`src/rtl/parity_bus_master.sv`:
```
// Master-side controller for the parity-protected main bus.
// Issues single reads and writes, checks read parity, and retries after a parity error or timeout.
module parity_bus_master #(
  parameter int DATA_BUS_WIDTH = 32,
  parameter int ADDR_BUS_WIDTH = 8,
  parameter int TIMEOUT_CYCLES = 16,
  parameter int MAX_RETRIES    = 2
) (
  input  logic                      clock,
  input  logic                      reset,
  input  logic                      req_valid,
  output logic                      req_ready,
  input  logic                      req_rw,
  input  logic [ADDR_BUS_WIDTH-1:0] req_addr,
  input  logic [DATA_BUS_WIDTH-1:0] req_wdata,
  output logic                      rsp_valid,
  output logic [1:0]                rsp_status,
  output logic [DATA_BUS_WIDTH-1:0] rsp_rdata,
  output logic [ADDR_BUS_WIDTH-1:0] address,
  output logic [DATA_BUS_WIDTH-1:0] data_out,
  output logic                      data_oe,
  output logic                      parity_out,
  input  logic [DATA_BUS_WIDTH-1:0] data_in,
  input  logic                      parity_in,
  output logic                      RB,
  output logic                      WB,
  input  logic                      ack
);

  // state    | meaning
  // IDLE     | ready for a request, strobes low
  // WAIT_ACK | RB or WB high, waiting for the slave to raise ack
  // ACK_LOW  | strobes low, waiting for ack to fall, then retry or respond
  typedef enum logic [1:0] {IDLE, WAIT_ACK, ACK_LOW} state_t;

  localparam int TW = $clog2(TIMEOUT_CYCLES + 1);
  localparam int CW = (MAX_RETRIES > 0) ? $clog2(MAX_RETRIES + 1) : 1;
  localparam logic [TW-1:0] TIMER_LAST = TW'(TIMEOUT_CYCLES - 1);
  localparam logic [CW-1:0] RETRY_MAX  = CW'(MAX_RETRIES);
  localparam logic [1:0] ST_OK   = 2'b00;
  localparam logic [1:0] ST_PERR = 2'b01;
  localparam logic [1:0] ST_TMO  = 2'b10;

  state_t                    state_q, state_d;
  logic                      rw_q, rw_d;
  logic [DATA_BUS_WIDTH-1:0] wdata_q, wdata_d;
  logic [DATA_BUS_WIDTH-1:0] rbuf_q, rbuf_d;
  logic [1:0]                err_q, err_d;
  logic [TW-1:0]             timer_q, timer_d;
  logic [CW-1:0]             retry_q, retry_d;
  logic [ADDR_BUS_WIDTH-1:0] address_d;
  logic [DATA_BUS_WIDTH-1:0] data_out_d, rsp_rdata_d;
  logic                      data_oe_d, parity_out_d, rb_d, wb_d, rsp_valid_d;
  logic [1:0]                rsp_status_d;
  logic                      issue, issue_rw, done;
  logic [DATA_BUS_WIDTH-1:0] issue_wdata;
  logic [1:0]                final_err;

  assign req_ready = (state_q == IDLE);

  always_comb begin
    state_d      = state_q;
    rw_d         = rw_q;
    wdata_d      = wdata_q;
    rbuf_d       = rbuf_q;
    err_d        = err_q;
    timer_d      = timer_q;
    retry_d      = retry_q;
    address_d    = address;
    data_out_d   = data_out;
    data_oe_d    = data_oe;
    parity_out_d = parity_out;
    rb_d         = RB;
    wb_d         = WB;
    rsp_valid_d  = 1'b0;
    rsp_status_d = rsp_status;
    rsp_rdata_d  = rsp_rdata;
    issue        = 1'b0;
    issue_rw     = rw_q;
    issue_wdata  = wdata_q;
    done         = 1'b0;
    final_err    = err_q;

    case (state_q)
      IDLE: begin
        if (req_valid) begin
          rw_d        = req_rw;
          address_d   = req_addr;
          wdata_d     = req_wdata;
          retry_d     = '0;
          issue       = 1'b1;
          issue_rw    = req_rw;
          issue_wdata = req_wdata;
        end
      end
      WAIT_ACK: begin
        if (ack) begin
          rb_d         = 1'b0;
          wb_d         = 1'b0;
          data_oe_d    = 1'b0;
          parity_out_d = 1'b0;
          timer_d      = '0;
          state_d      = ACK_LOW;
          if (!rw_q) begin
            rbuf_d = data_in;
            err_d  = ((^data_in) != parity_in) ? ST_PERR : ST_OK;
          end
        end else if (timer_q == TIMER_LAST) begin
          rb_d         = 1'b0;
          wb_d         = 1'b0;
          data_oe_d    = 1'b0;
          parity_out_d = 1'b0;
          timer_d      = '0;
          err_d        = ST_TMO;
          state_d      = ACK_LOW;
        end else begin
          timer_d = timer_q + 1'b1;
        end
      end
      ACK_LOW: begin
        if (!ack) begin
          done = 1'b1;
        end else if (timer_q == TIMER_LAST) begin
          done      = 1'b1;
          final_err = ST_TMO;
        end else begin
          timer_d = timer_q + 1'b1;
        end
        if (done) begin
          if (final_err != ST_OK && retry_q < RETRY_MAX) begin
            retry_d = retry_q + 1'b1;
            issue   = 1'b1;
          end else begin
            state_d      = IDLE;
            rsp_valid_d  = 1'b1;
            rsp_status_d = final_err;
            rsp_rdata_d  = (!rw_q && final_err == ST_OK) ? rbuf_q : '0;
          end
        end
      end
      default: state_d = IDLE;
    endcase

    // A retry re-drives from the latched request; the ACK_LOW cycle is the strobe-low gap.
    if (issue) begin
      state_d      = WAIT_ACK;
      timer_d      = '0;
      err_d        = ST_OK;
      rb_d         = !issue_rw;
      wb_d         = issue_rw;
      data_oe_d    = issue_rw;
      parity_out_d = issue_rw & (^issue_wdata);
      if (issue_rw) data_out_d = issue_wdata;
    end
  end

  always_ff @(posedge clock) begin
    if (reset) begin
      state_q    <= IDLE;
      rw_q       <= 1'b0;
      wdata_q    <= '0;
      rbuf_q     <= '0;
      err_q      <= ST_OK;
      timer_q    <= '0;
      retry_q    <= '0;
      address    <= '0;
      data_out   <= '0;
      data_oe    <= 1'b0;
      parity_out <= 1'b0;
      RB         <= 1'b0;
      WB         <= 1'b0;
      rsp_valid  <= 1'b0;
      rsp_status <= ST_OK;
      rsp_rdata  <= '0;
    end else begin
      state_q    <= state_d;
      rw_q       <= rw_d;
      wdata_q    <= wdata_d;
      rbuf_q     <= rbuf_d;
      err_q      <= err_d;
      timer_q    <= timer_d;
      retry_q    <= retry_d;
      address    <= address_d;
      data_out   <= data_out_d;
      data_oe    <= data_oe_d;
      parity_out <= parity_out_d;
      RB         <= rb_d;
      WB         <= wb_d;
      rsp_valid  <= rsp_valid_d;
      rsp_status <= rsp_status_d;
      rsp_rdata  <= rsp_rdata_d;
    end
  end

endmodule

```
`config.mk`:
```
export PLATFORM = ihp-sg13g2
export DESIGN_NAME = parity_bus_master
export DESIGN_NICKNAME = d
export VERILOG_FILES = /design/src/rtl/parity_bus_master.sv
export SDC_FILE = /design/constraint.sdc
export NUM_CORES = 1
export LEC_CHECK = 0
export ABC_AREA = 1
export ABC_CLOCK_PERIOD_IN_PS = 4900
export BUFFER_PORTS_ARGS = -buffer_cell sg13g2_buf_4
export CAP_MARGIN = 10
export CORE_UTILIZATION = 61
export DETAILED_ROUTE_END_ITERATION = 10
export PLACE_DENSITY_LB_ADDON = 0.05
export SLEW_MARGIN = 20
export SYNTH_ARGS = -nofsm -noshare
export SYNTH_HDL_FRONTEND = slang
export SYNTH_SLANG_ARGS = --single-unit
```
`constraint.sdc`:
```
create_clock -name clock -period 4.9 [get_ports clock]
set_clock_uncertainty 0.15 [all_clocks]
set_input_delay 0.245 -clock clock [delete_from_list [all_inputs] [get_ports clock]]
set_output_delay 0.245 -clock clock [all_outputs]
set_load 0.01 [all_outputs]
```
After elaboration in Yosys (flattened, before gate mapping). Index checks and enable logic that the tools add are counted.

Bits of input ports: 78. Flip-flop bits (word level): 154.

Eq/ne operators: 16. Reduce and logical (&&, ||, !) cells: 25. $lt $le $gt $ge: 1. Bitwise logic cells: 6. Add/sub/neg operators: 2. Muxes and demuxes: 40.

Operator list (count): $mux W32 (3); $reduce_xor A32 Y1 (2); $mux W2 (12); $mux W5 (4); $mux W1 (17); $ne A2 B2 Y1 const B (7); $reduce_and A4 Y1 (3); $pmux W5 S2 (1); $ne A3 B3 Y1 const B (3); $reduce_and A3 Y1 (3); $reduce_and A2 Y1 (4); $reduce_bool A2 Y1 (4); $pmux W2 S3 (1); $add A5 B1 Y5 const B (1); $eq A5 B4 Y1 const B (1); $not A1 Y1 (5); $logic_not A2 Y1 (2); $ne A4 B4 Y1 const B (1); $pmux W2 S2 (1); $reduce_bool A3 Y1 (1); $reduce_or A3 Y1 (1); $add A2 B1 Y2 const B (1); $eq A2 B1 Y1 const B (1); $eq A2 B2 Y1 const B (1); 8 further kinds (10).

Logic depth before layout (Yosys ltp). Gate-level depths: netlist of the first run.

Depth after elaboration: 11. Mapped depth: 18. Depth with buffers taken out: 15.

Worst setup path before layout of the first run. Ideal clock, no wire load.

Kind: register to register. Start: register state_q[1]. End: register parity_out. Stages on the path, launching flop included: 16. Period minus slack after synthesis: 1.538 ns. Data required time: 4.624 ns. Slack: 3.362 ns. Path buffers: 3. Arrival: 1.262 ns. Cells stage by stage: dfrbpq_1 nor2_2 buf_8 nand2_2 buf_8 buf_8 nand2_1 nand2_2 xnor2_1 xnor2_1 xnor2_1 nor2_1 nor2_1 nand2_1 nand3_1 a21oi_1.

Longest elaborated chain between the ends: 5. Elaborated cells between the ends (all ways): 12.

Ends and longest elaborated chain: start: declaration (line 44) `state_t state_q, state_d;`; start signal: assignment (line 176) `state_q <= state_d;`; $logic_not A2 Y1 (line 84) `case (state_q)`; $mux W32; $reduce_xor A32 Y1 (line 152) `parity_out_d = issue_rw & (^issue_wdata);`; $and A1 B1 Y1 (line 152); $mux W1 (line 145) `if (issue) begin`; end signal: assignment (line 186) `parity_out <= parity_out_d;`; end: declaration (line 22) `output logic parity_out,`.

Several ways; a longest one is shown, not always the timed one. A chain may end at the register's enable or synchronous reset.

Worst setup path in the final report of the first run.
Start: register state_q[0]. End: register rbuf_q[23].

Longest elaborated chain between the ends: 2.

Ends and longest elaborated chain: $eq A2 B1 Y1 (line 84); $reduce_and A3 Y1 (no line); end signal: assignment (line 179) `rbuf_q <= rbuf_d;`; end: declaration (line 47) `logic [DATA_BUS_WIDTH-1:0] rbuf_q, rbuf_d;`.

Every way passes these cells.

==> flow_summary_export.csv, run 1 <==
group,metric,value,unit
min_path,hold_path_end,"wdata_q[28]",
timing,tightest_slew_margin_relative_to_the_limit,79.6,%
synth,synth.yosys.seq_area_share,53.0,%
critical_path,rr_endpoint,"rbuf_q[23]",
global_route,grt_first_pass_wirelength,46.8,mm
detailed_routing,wire_per_inst,21.7,µm
floorplanning,std_cell_rows,40,
timing,worstMarginPinSlew,0.512,ns
detailed_routing,drt-total-wl,29.3,mm
finish,fillerInstances,756,
critical_path,critPathArrivalTime,2.34,ns
synth,post-synth-top-area-cell,"dfrbpq_1",
finish,layout-drive-gt1-share,18.3,%
place,place.gp.congestion,0.542,
finish,areaGrowthSynthToFinish,40.2,%
synth,post_synth_most_frequent_cells,"dfrbpq_1 (154), inv_1 (144), nand2_1 (140), a21oi_1 (86), xnor2_1 (57)",
clock_network,clock_tree.htree_level_count,5,
detailed_routing,firstDrtPassIters,5,
clock_network,clock_tree.buffer_depth,3,
timing,fanout_violations,1,
finish,antennaDiodeCount,0,
global_route,track_usage,11.3,%
timing,slew_violations,0,
global_route,grt_overflow_total,0,
synth,yosys.cell_count.top_type,"dfrbpq_1",
critical_path,r2r_setup_slack,2.65,ns
synth,ys_seq_elements,154,
clock_network,numCtsBuffers,49,
job,max_cap_violations,0,
synth,yosysUniqueCellTypes,29,
critical_path,start_kind,"flip-flop",
synth,post_synth.cell_area_avg,15.6,µm²
critical_path,rr_worst_depth,10,
detailed_routing,ant_nets,0,
floorplanning,fp.dieW,188,µm
place,dpl_cell_area,17500,µm²
detailed_routing,detailroute.via_count,7070,
floorplanning,core_region_area,23000,µm²
finish,instances_no_fill,1348,
min_path,worstHoldPathCells,4,
power_and_ir_drop,power_per_cell_area,185,nW/µm²
critical_path,crit_required,4.99,ns
synth,mappedNetlistArea,14200,µm²
floorplanning,tapCellCount,0,
synth,synth.top_cells.by_area,"dfrbpq_1 (53%), nand2_1 (7.1%), xnor2_1 (5.8%)",
timing,final_min_period_over_clock_period,45.9,%
critical_path,worst_setup_path_end_kind,"flip-flop",
critical_path,critPathKind,"flip-flop to flip-flop",
clock_network,clkSlewWorstSetupHoldPaths,0.03,ns
finish,finalInstanceArea,20000,µm²
timing,final_hold_viol_count,0,
floorplanning,fp.dieH,188,µm
synth,yosysWarningCount,1,
global_route,grt_start_max_net_pins,17,
place,detailedPlacementHpwl,21.1,mm
min_path,worstHoldStart,"req_wdata[28]",
timing,totalNegativeSetupSlack,0,ns
critical_path,rr_startpoint,"state_q[0]",
floorplanning,floorplan.io_pins,158,
floorplanning,fp.dieArea,35300,µm²
power_and_ir_drop,leakage,373,nW
finish,final_net_count,1422,
timing,layout_min_cycle_time,2.25,ns
synth,ys_dominant_reg_cell,"dfrbpq_1",
place,placedCellCount,1239,
critical_path,critical_path.max_fanout,8,
run_status,status,"finished, violations left",
floorplanning,initial_util,61.9,%
run_status,failed_checks,"max-fanout violations",
global_route,grt_antenna_before_repair,0,
clock_network,clkLatencyLatePin,0.37,ns
power_and_ir_drop,max-vdd-ir-drop,0.00381,V
clock_network,post_cts.repair.setup_buffers,0,
place,buffer_ports.inserted,157,
timing,timing.final.setup_violations,0,
clock_network,total_clock_sinks,154,
timing,hold_ws,0.0267,ns
timing,unrepaired_setup_endpoints_after_global_routing,"false",
finish,multi_input_comb_area,5330,µm²
detailed_routing,drc_errors,0,
min_path,hp-class,"input pin to flip-flop",
clock_network,cts_tree,"built",
timing,achievable-frequency,445,MHz
global_route,grt_pass1_vias,7117,
detailed_routing,route.detailed.vias_per_inst,5.24,
synth,post_synth_inst_count,916,
synth,synth_top_area_share,53.0,%
clock_network,cts_root_buffer,"buf_8",
finish,seq_area,7540,µm²
detailed_routing,initial_drt_markers,406,
-- timing repair --
item | CTS | global route
setup endpoints to repair | 0 | 0
hold endpoints to repair | 59 | 0
hold buffers | 54 | 0
resized for setup | 0 | 0
-- stage by stage --
stage	util [%]	worst slack (ns)	power [mW]
2_1_floorplan	-	3.36	2.13
3_3_place_gp	76.3	2.84	2.26
3_5_place_dp	76.3	2.76	2.27
4_1_cts	86.8	2.76	3.69
5_1_grt	86.8	2.48	3.82
6_report	86.8	2.65	3.69
-- routing by layer --
| layer | track usage, % | vias up | wire (µm) |
|---|---|---|---|
| Metal4 | 0.101 | 0 | 1050 |
| Metal2 | 31.9 | 3197 | 16900 |
| Metal5 | 0 | - | 0 |
| Metal1 | - | 3715 | - |
| Metal3 | 15.2 | 158 | 11400 |
-- kinds of logic (layout without fill, tap and decap cells) --
logic type / Yosys count / after routing / share of synthesized area, %
AOI/OAI and AO/OA: 168 / 168 / 11.2
xor gates and xnor gates: 70 / 70 / 7.13
buffers and inverters: 199 / 478 / 9.58
DFF: 154 / 154 / 53.0
muxes: 1 / 1 / 0.127
other: 1 / 154 / 0.0510
and+or+nand+nor: 323 / 323 / 19.0
-- cell type report --
type | count | area share (%)
tie cells | 154 | 5.60
clock buffers | 49 | 7.53
inverters | 147 | 4.03
repair buffers | 276 | 18.2
flip-flops and latches | 154 | 37.8
clock inverters | 6 | 0.164
multi-input cells | 562 | 26.7
-- flip-flops by register name, indices dropped and copies added, names as in the netlist, 2 cells and up --
name / count
rsp_status: 2
wdata_q: 32
timer_q: 5
state_q: 2
rsp_rdata: 32
retry_q: 2
err_q: 2
data_out: 32
rbuf_q: 32
address: 8
-- how the worst max path moves through the flow --
stage,end,start,depth (start not counted)
4_1_cts,rbuf_q[22],state_q[0],10
5_1_grt,rbuf_q[23],state_q[0],10
3_5_place_dp,rbuf_q[22],state_q[0],10
6_report,rbuf_q[23],state_q[0],10
2_1_floorplan,parity_out,state_q[1],15
3_3_place_gp,parity_out,req_valid,15
-- cell usage in the layout (no fill, tap or decap), types with 5 or more instances in the layout --
master | synthesis | routed
buf_8 | 8 | 33
buf_1 | 28 | 65
nand3b_1 | 10 | 10
nand2_2 | 32 | 32
xor2_1 | 13 | 13
buf_4 | 4 | 157
a21oi_1 | 86 | 86
nand2_1 | 140 | 140
xnor2_1 | 57 | 57
nand3_1 | 51 | 51
a22oi_1 | 32 | 32
buf_16 | 0 | 16
nor2_1 | 51 | 51
o21ai_1 | 48 | 48
inv_1 | 144 | 150
nor3_1 | 5 | 5
nand2b_1 | 25 | 25
dfrbpq_1 | 154 | 154
tiehi | 1 | 154
dlygate4sd3_1 | 0 | 54
-- worst max-delay path: stages, from the launching register on --
cell	delay (ns)
dfrbpq_1	0.21
inv_1	0.06
nor2_1	0.15
inv_1	0.11
nor3_1	0.42
buf_1	0.27
buf_1	0.20
buf_1	0.18
buf_1	0.18
o21ai_1	0.10
a21oi_1	0.08
-- power by group --
part / internal (mW) / switching, mW
registers: 1.80 / 0.0248
clock network: 0.971 / 0.426
logic: 0.219 / 0.255
total: 2.99 / 0.705
Note: power is estimated with default switching activity, not from simulation.
==> inputs of run 2 (changes only) <==
--- a/config.mk
+++ b/config.mk
@@ -6,10 +6,10 @@
 export NUM_CORES = 1
 export LEC_CHECK = 0
 export ABC_AREA = 1
-export ABC_CLOCK_PERIOD_IN_PS = 4900
+export ABC_CLOCK_PERIOD_IN_PS = 2000
 export BUFFER_PORTS_ARGS = -buffer_cell sg13g2_buf_4
 export CAP_MARGIN = 10
-export CORE_UTILIZATION = 61
+export CORE_UTILIZATION = 51
 export DETAILED_ROUTE_END_ITERATION = 10
 export PLACE_DENSITY_LB_ADDON = 0.05
 export SLEW_MARGIN = 20
==> constraint.sdc (replaced) <==
create_clock -name clock -period 2 [get_ports clock]
set_clock_uncertainty 0.15 [all_clocks]
set_input_delay 0.1 -clock clock [delete_from_list [all_inputs] [get_ports clock]]
set_output_delay 0.1 -clock clock [all_outputs]
set_load 0.01 [all_outputs]
==> run 2 against run 1 <==
The flow still finishes with violations (max-fanout violations). Routed wire length is 1.7% higher. Sequential share of layout area fell by 0.98 points. Critical path depth increased by 6. First-iteration DRC count down 21%. Via count down 2.5%. Maximum frequency grew 25%. Register-to-register slack worse by 2.4 ns. Clock power increased by 140%. Highest routed layer is now Metal5. Combinational power rose to 2.5 times the previous value. Count of clock-buffer cells in the layout unchanged. Global-route usage down 1.5 points. Core utilization down 11 points.
==> flow_summary_export.csv, run 2 (synthesis results as in run 1) <==
group,metric,value,unit
finish,final_net_count,1462,
critical_path,rr_worst_depth,16,
timing,timing.final.setup_violations,0,
critical_path,crit_family,"simple AND/OR/NAND/NOR gates",
job,max_cap_violations,0,
global_route,grt_antenna_before_repair,0,
detailed_routing,detailroute.via_count,6894,
finish,antennaDiodeCount,0,
power_and_ir_drop,post-layout-total-power,9.06,mW
timing,totalNegativeSetupSlack,0,ns
timing,tightest_slew_margin_relative_to_the_limit,86.2,%
clock_network,numCtsBuffers,49,
global_route,track_usage,9.78,%
finish,areaGrowthSynthToFinish,43.9,%
critical_path,worst_setup_path_end_kind,"flip-flop",
place,detailedPlacementHpwl,22.4,mm
detailed_routing,ant_nets,0,
detailed_routing,firstDrtPassIters,4,
detailed_routing,wire_per_inst,21.5,µm
detailed_routing,route.detailed.vias_per_inst,4.97,
critical_path,crit_required,2.09,ns
clock_network,cts_root_buffer,"buf_8",
run_status,status,"finished, violations left",
detailed_routing,drt-total-wl,29.8,mm
global_route,grt_start_max_net_pins,17,
critical_path,start_kind,"flip-flop",
detailed_routing,initial_drt_markers,321,
global_route,grt_first_pass_wirelength,46.9,mm
finish,commonest_non_fill_non_tap_cells_in_the_layout,"buf_4 (158), dfrbpq_1 (154), tiehi (154)",
critical_path,path_common_cell,"nand2_1",
global_route,grt_pass1_vias,7380,
critical_path,critPathArrivalTime,1.88,ns
finish,layout-drive-gt1-share,18.6,%
timing,unrepaired_setup_endpoints_after_global_routing,"false",
floorplanning,floorplan.io_pins,158,
clock_network,clkSlewWorstSetupHoldPaths,0.03,ns
min_path,hp-class,"input pin to flip-flop",
place,buffer_ports.inserted,157,
critical_path,critPathKind,"flip-flop to flip-flop",
clock_network,clkLatencyLatePin,0.37,ns
clock_network,cts_tree,"built",
min_path,worstHoldStart,"reset",
timing,achievable-frequency,558,MHz
run_status,failed_checks,"max-fanout violations",
floorplanning,core_region_area,27100,µm²
floorplanning,fp.dieArea,40900,µm²
floorplanning,fp.dieH,202,µm
critical_path,cp.buffers_inverters,2,
clock_network,total_clock_sinks,154,
place,place.gp.congestion,0.541,
min_path,hold_path_end,"wdata_q[4]",
floorplanning,initial_util,52.6,%
power_and_ir_drop,power_per_cell_area,442,nW/µm²
critical_path,critical-path-max-stage-delay,0.20,ns
clock_network,clock_tree.htree_level_count,5,
floorplanning,fp.dieW,202,µm
power_and_ir_drop,max-vdd-ir-drop,0.00793,V
critical_path,r2r_setup_slack,0.21,ns
timing,final_hold_viol_count,0,
clock_network,clock_tree.buffer_depth,3,
timing,layout_min_cycle_time,1.79,ns
global_route,grt_overflow_total,0,
timing,fanout_violations,1,
power_and_ir_drop,leakage,580,nW
finish,layout.cells.most_common,"buf_4",
critical_path,timing.critical_path.cells,"nor2_2, nand2_2, buf_2, buf_2, nand2_1, nand2_2, xnor2_1, nand2_1, nand2_2, nand2_1, nand2_1, nor2_1, nor2_1, nand2_1, nand3_1, a21oi_1",
timing,final_min_period_over_clock_period,89.6,%
critical_path,critPathSlowestCell,"dfrbpq_1",
timing,slew_violations,0,
min_path,worstHoldPathCells,3,
critical_path,rr_startpoint,"state_q[1]",
timing,worstMarginPinSlew,0.346,ns
critical_path,rr_endpoint,"parity_out",
floorplanning,std_cell_rows,43,
critical_path,critical_path.max_fanout,8,
floorplanning,tapCellCount,0,
detailed_routing,drc_errors,0,
run 2: cell count changes in the layout (fill, tap and decap cells not counted), sizes merged:
cell / delta
dlygate4sd3: +22
buf: +18
run 2: layout make-up:
| class | instances | area, µm² |
|---|---|---|
| tie cells | 154 | 1120 |
| inverters | 147 | 806 |
| multi-input cells | 562 | 5330 |
| clock inverters | 6 | 32.7 |
| repair buffers | 316 | 4160 |
| flip-flops and latches | 154 | 7540 |
| clock buffers | 49 | 1500 |
| fillers | 1164 | 6580 |
run 2: worst max-delay path by stage:
stage | startpoint | endpoint | slack, ns | cells past startpoint
6_report | state_q[1] | parity_out | 0.21 | 16
5_1_grt | state_q[1] | parity_out | 0.03 | 15
4_1_cts | state_q[1] | parity_out | 0.20 | 14
3_5_place_dp | state_q[1] | parity_out | 0.20 | 14
3_3_place_gp | state_q[1] | parity_out | 0.26 | 13
2_1_floorplan | state_q[1] | parity_out | 0.46 | 15
run 2: worst register-to-register path, stage by stage, from the launching register on:
cell	delay [ns]
dfrbpq_1	0.20
nor2_2	0.07
nand2_2	0.15
buf_2	0.15
buf_2	0.13
nand2_1	0.06
nand2_2	0.07
xnor2_1	0.13
nand2_1	0.06
nand2_2	0.07
nand2_1	0.05
nand2_1	0.07
nor2_1	0.07
nor2_1	0.05
nand2_1	0.04
nand3_1	0.06
a21oi_1	0.07
run 2: per-layer routing:
metal	wire length [µm]	part of all wire, %	up-vias	track usage (%)
Metal1	-	-	3786	-
Metal2	16700	56	3014	25.8
Metal3	12400	42	92	14.6
Metal4	650	2.2	2	0.0757
Metal5	13	0.044	-	0
run 2: repair_timing:
action                    4_1_cts  5_1_grt
hold endpoints to repair      113        0
resized for setup               0        0
setup buffers                   0        0
hold buffers                   76        0
run 2: per-stage QoR:
stage / setup WS [ns] / hold WS, ns / cell area, µm² / cells / util, %
2_1_floorplan: 0.462 / 0.0495 / 15400 / 1069 / -
3_3_place_gp: 0.257 / 0.119 / 17700 / 1257 / 65.4
3_5_place_dp: 0.201 / 0.120 / 17700 / 1257 / 65.4
4_1_cts: 0.196 / 0.107 / 20500 / 1388 / 75.7
5_1_grt: 0.0262 / 0.113 / 20500 / 1388 / 75.7
6_report: 0.207 / 0.125 / 20500 / 1388 / 75.7
run 2: report_power, final:
group | internal (mW) | switching, mW
logic | 0.571 | 0.621
registers | 4.41 | 0.0585
clock network | 2.38 | 1.03
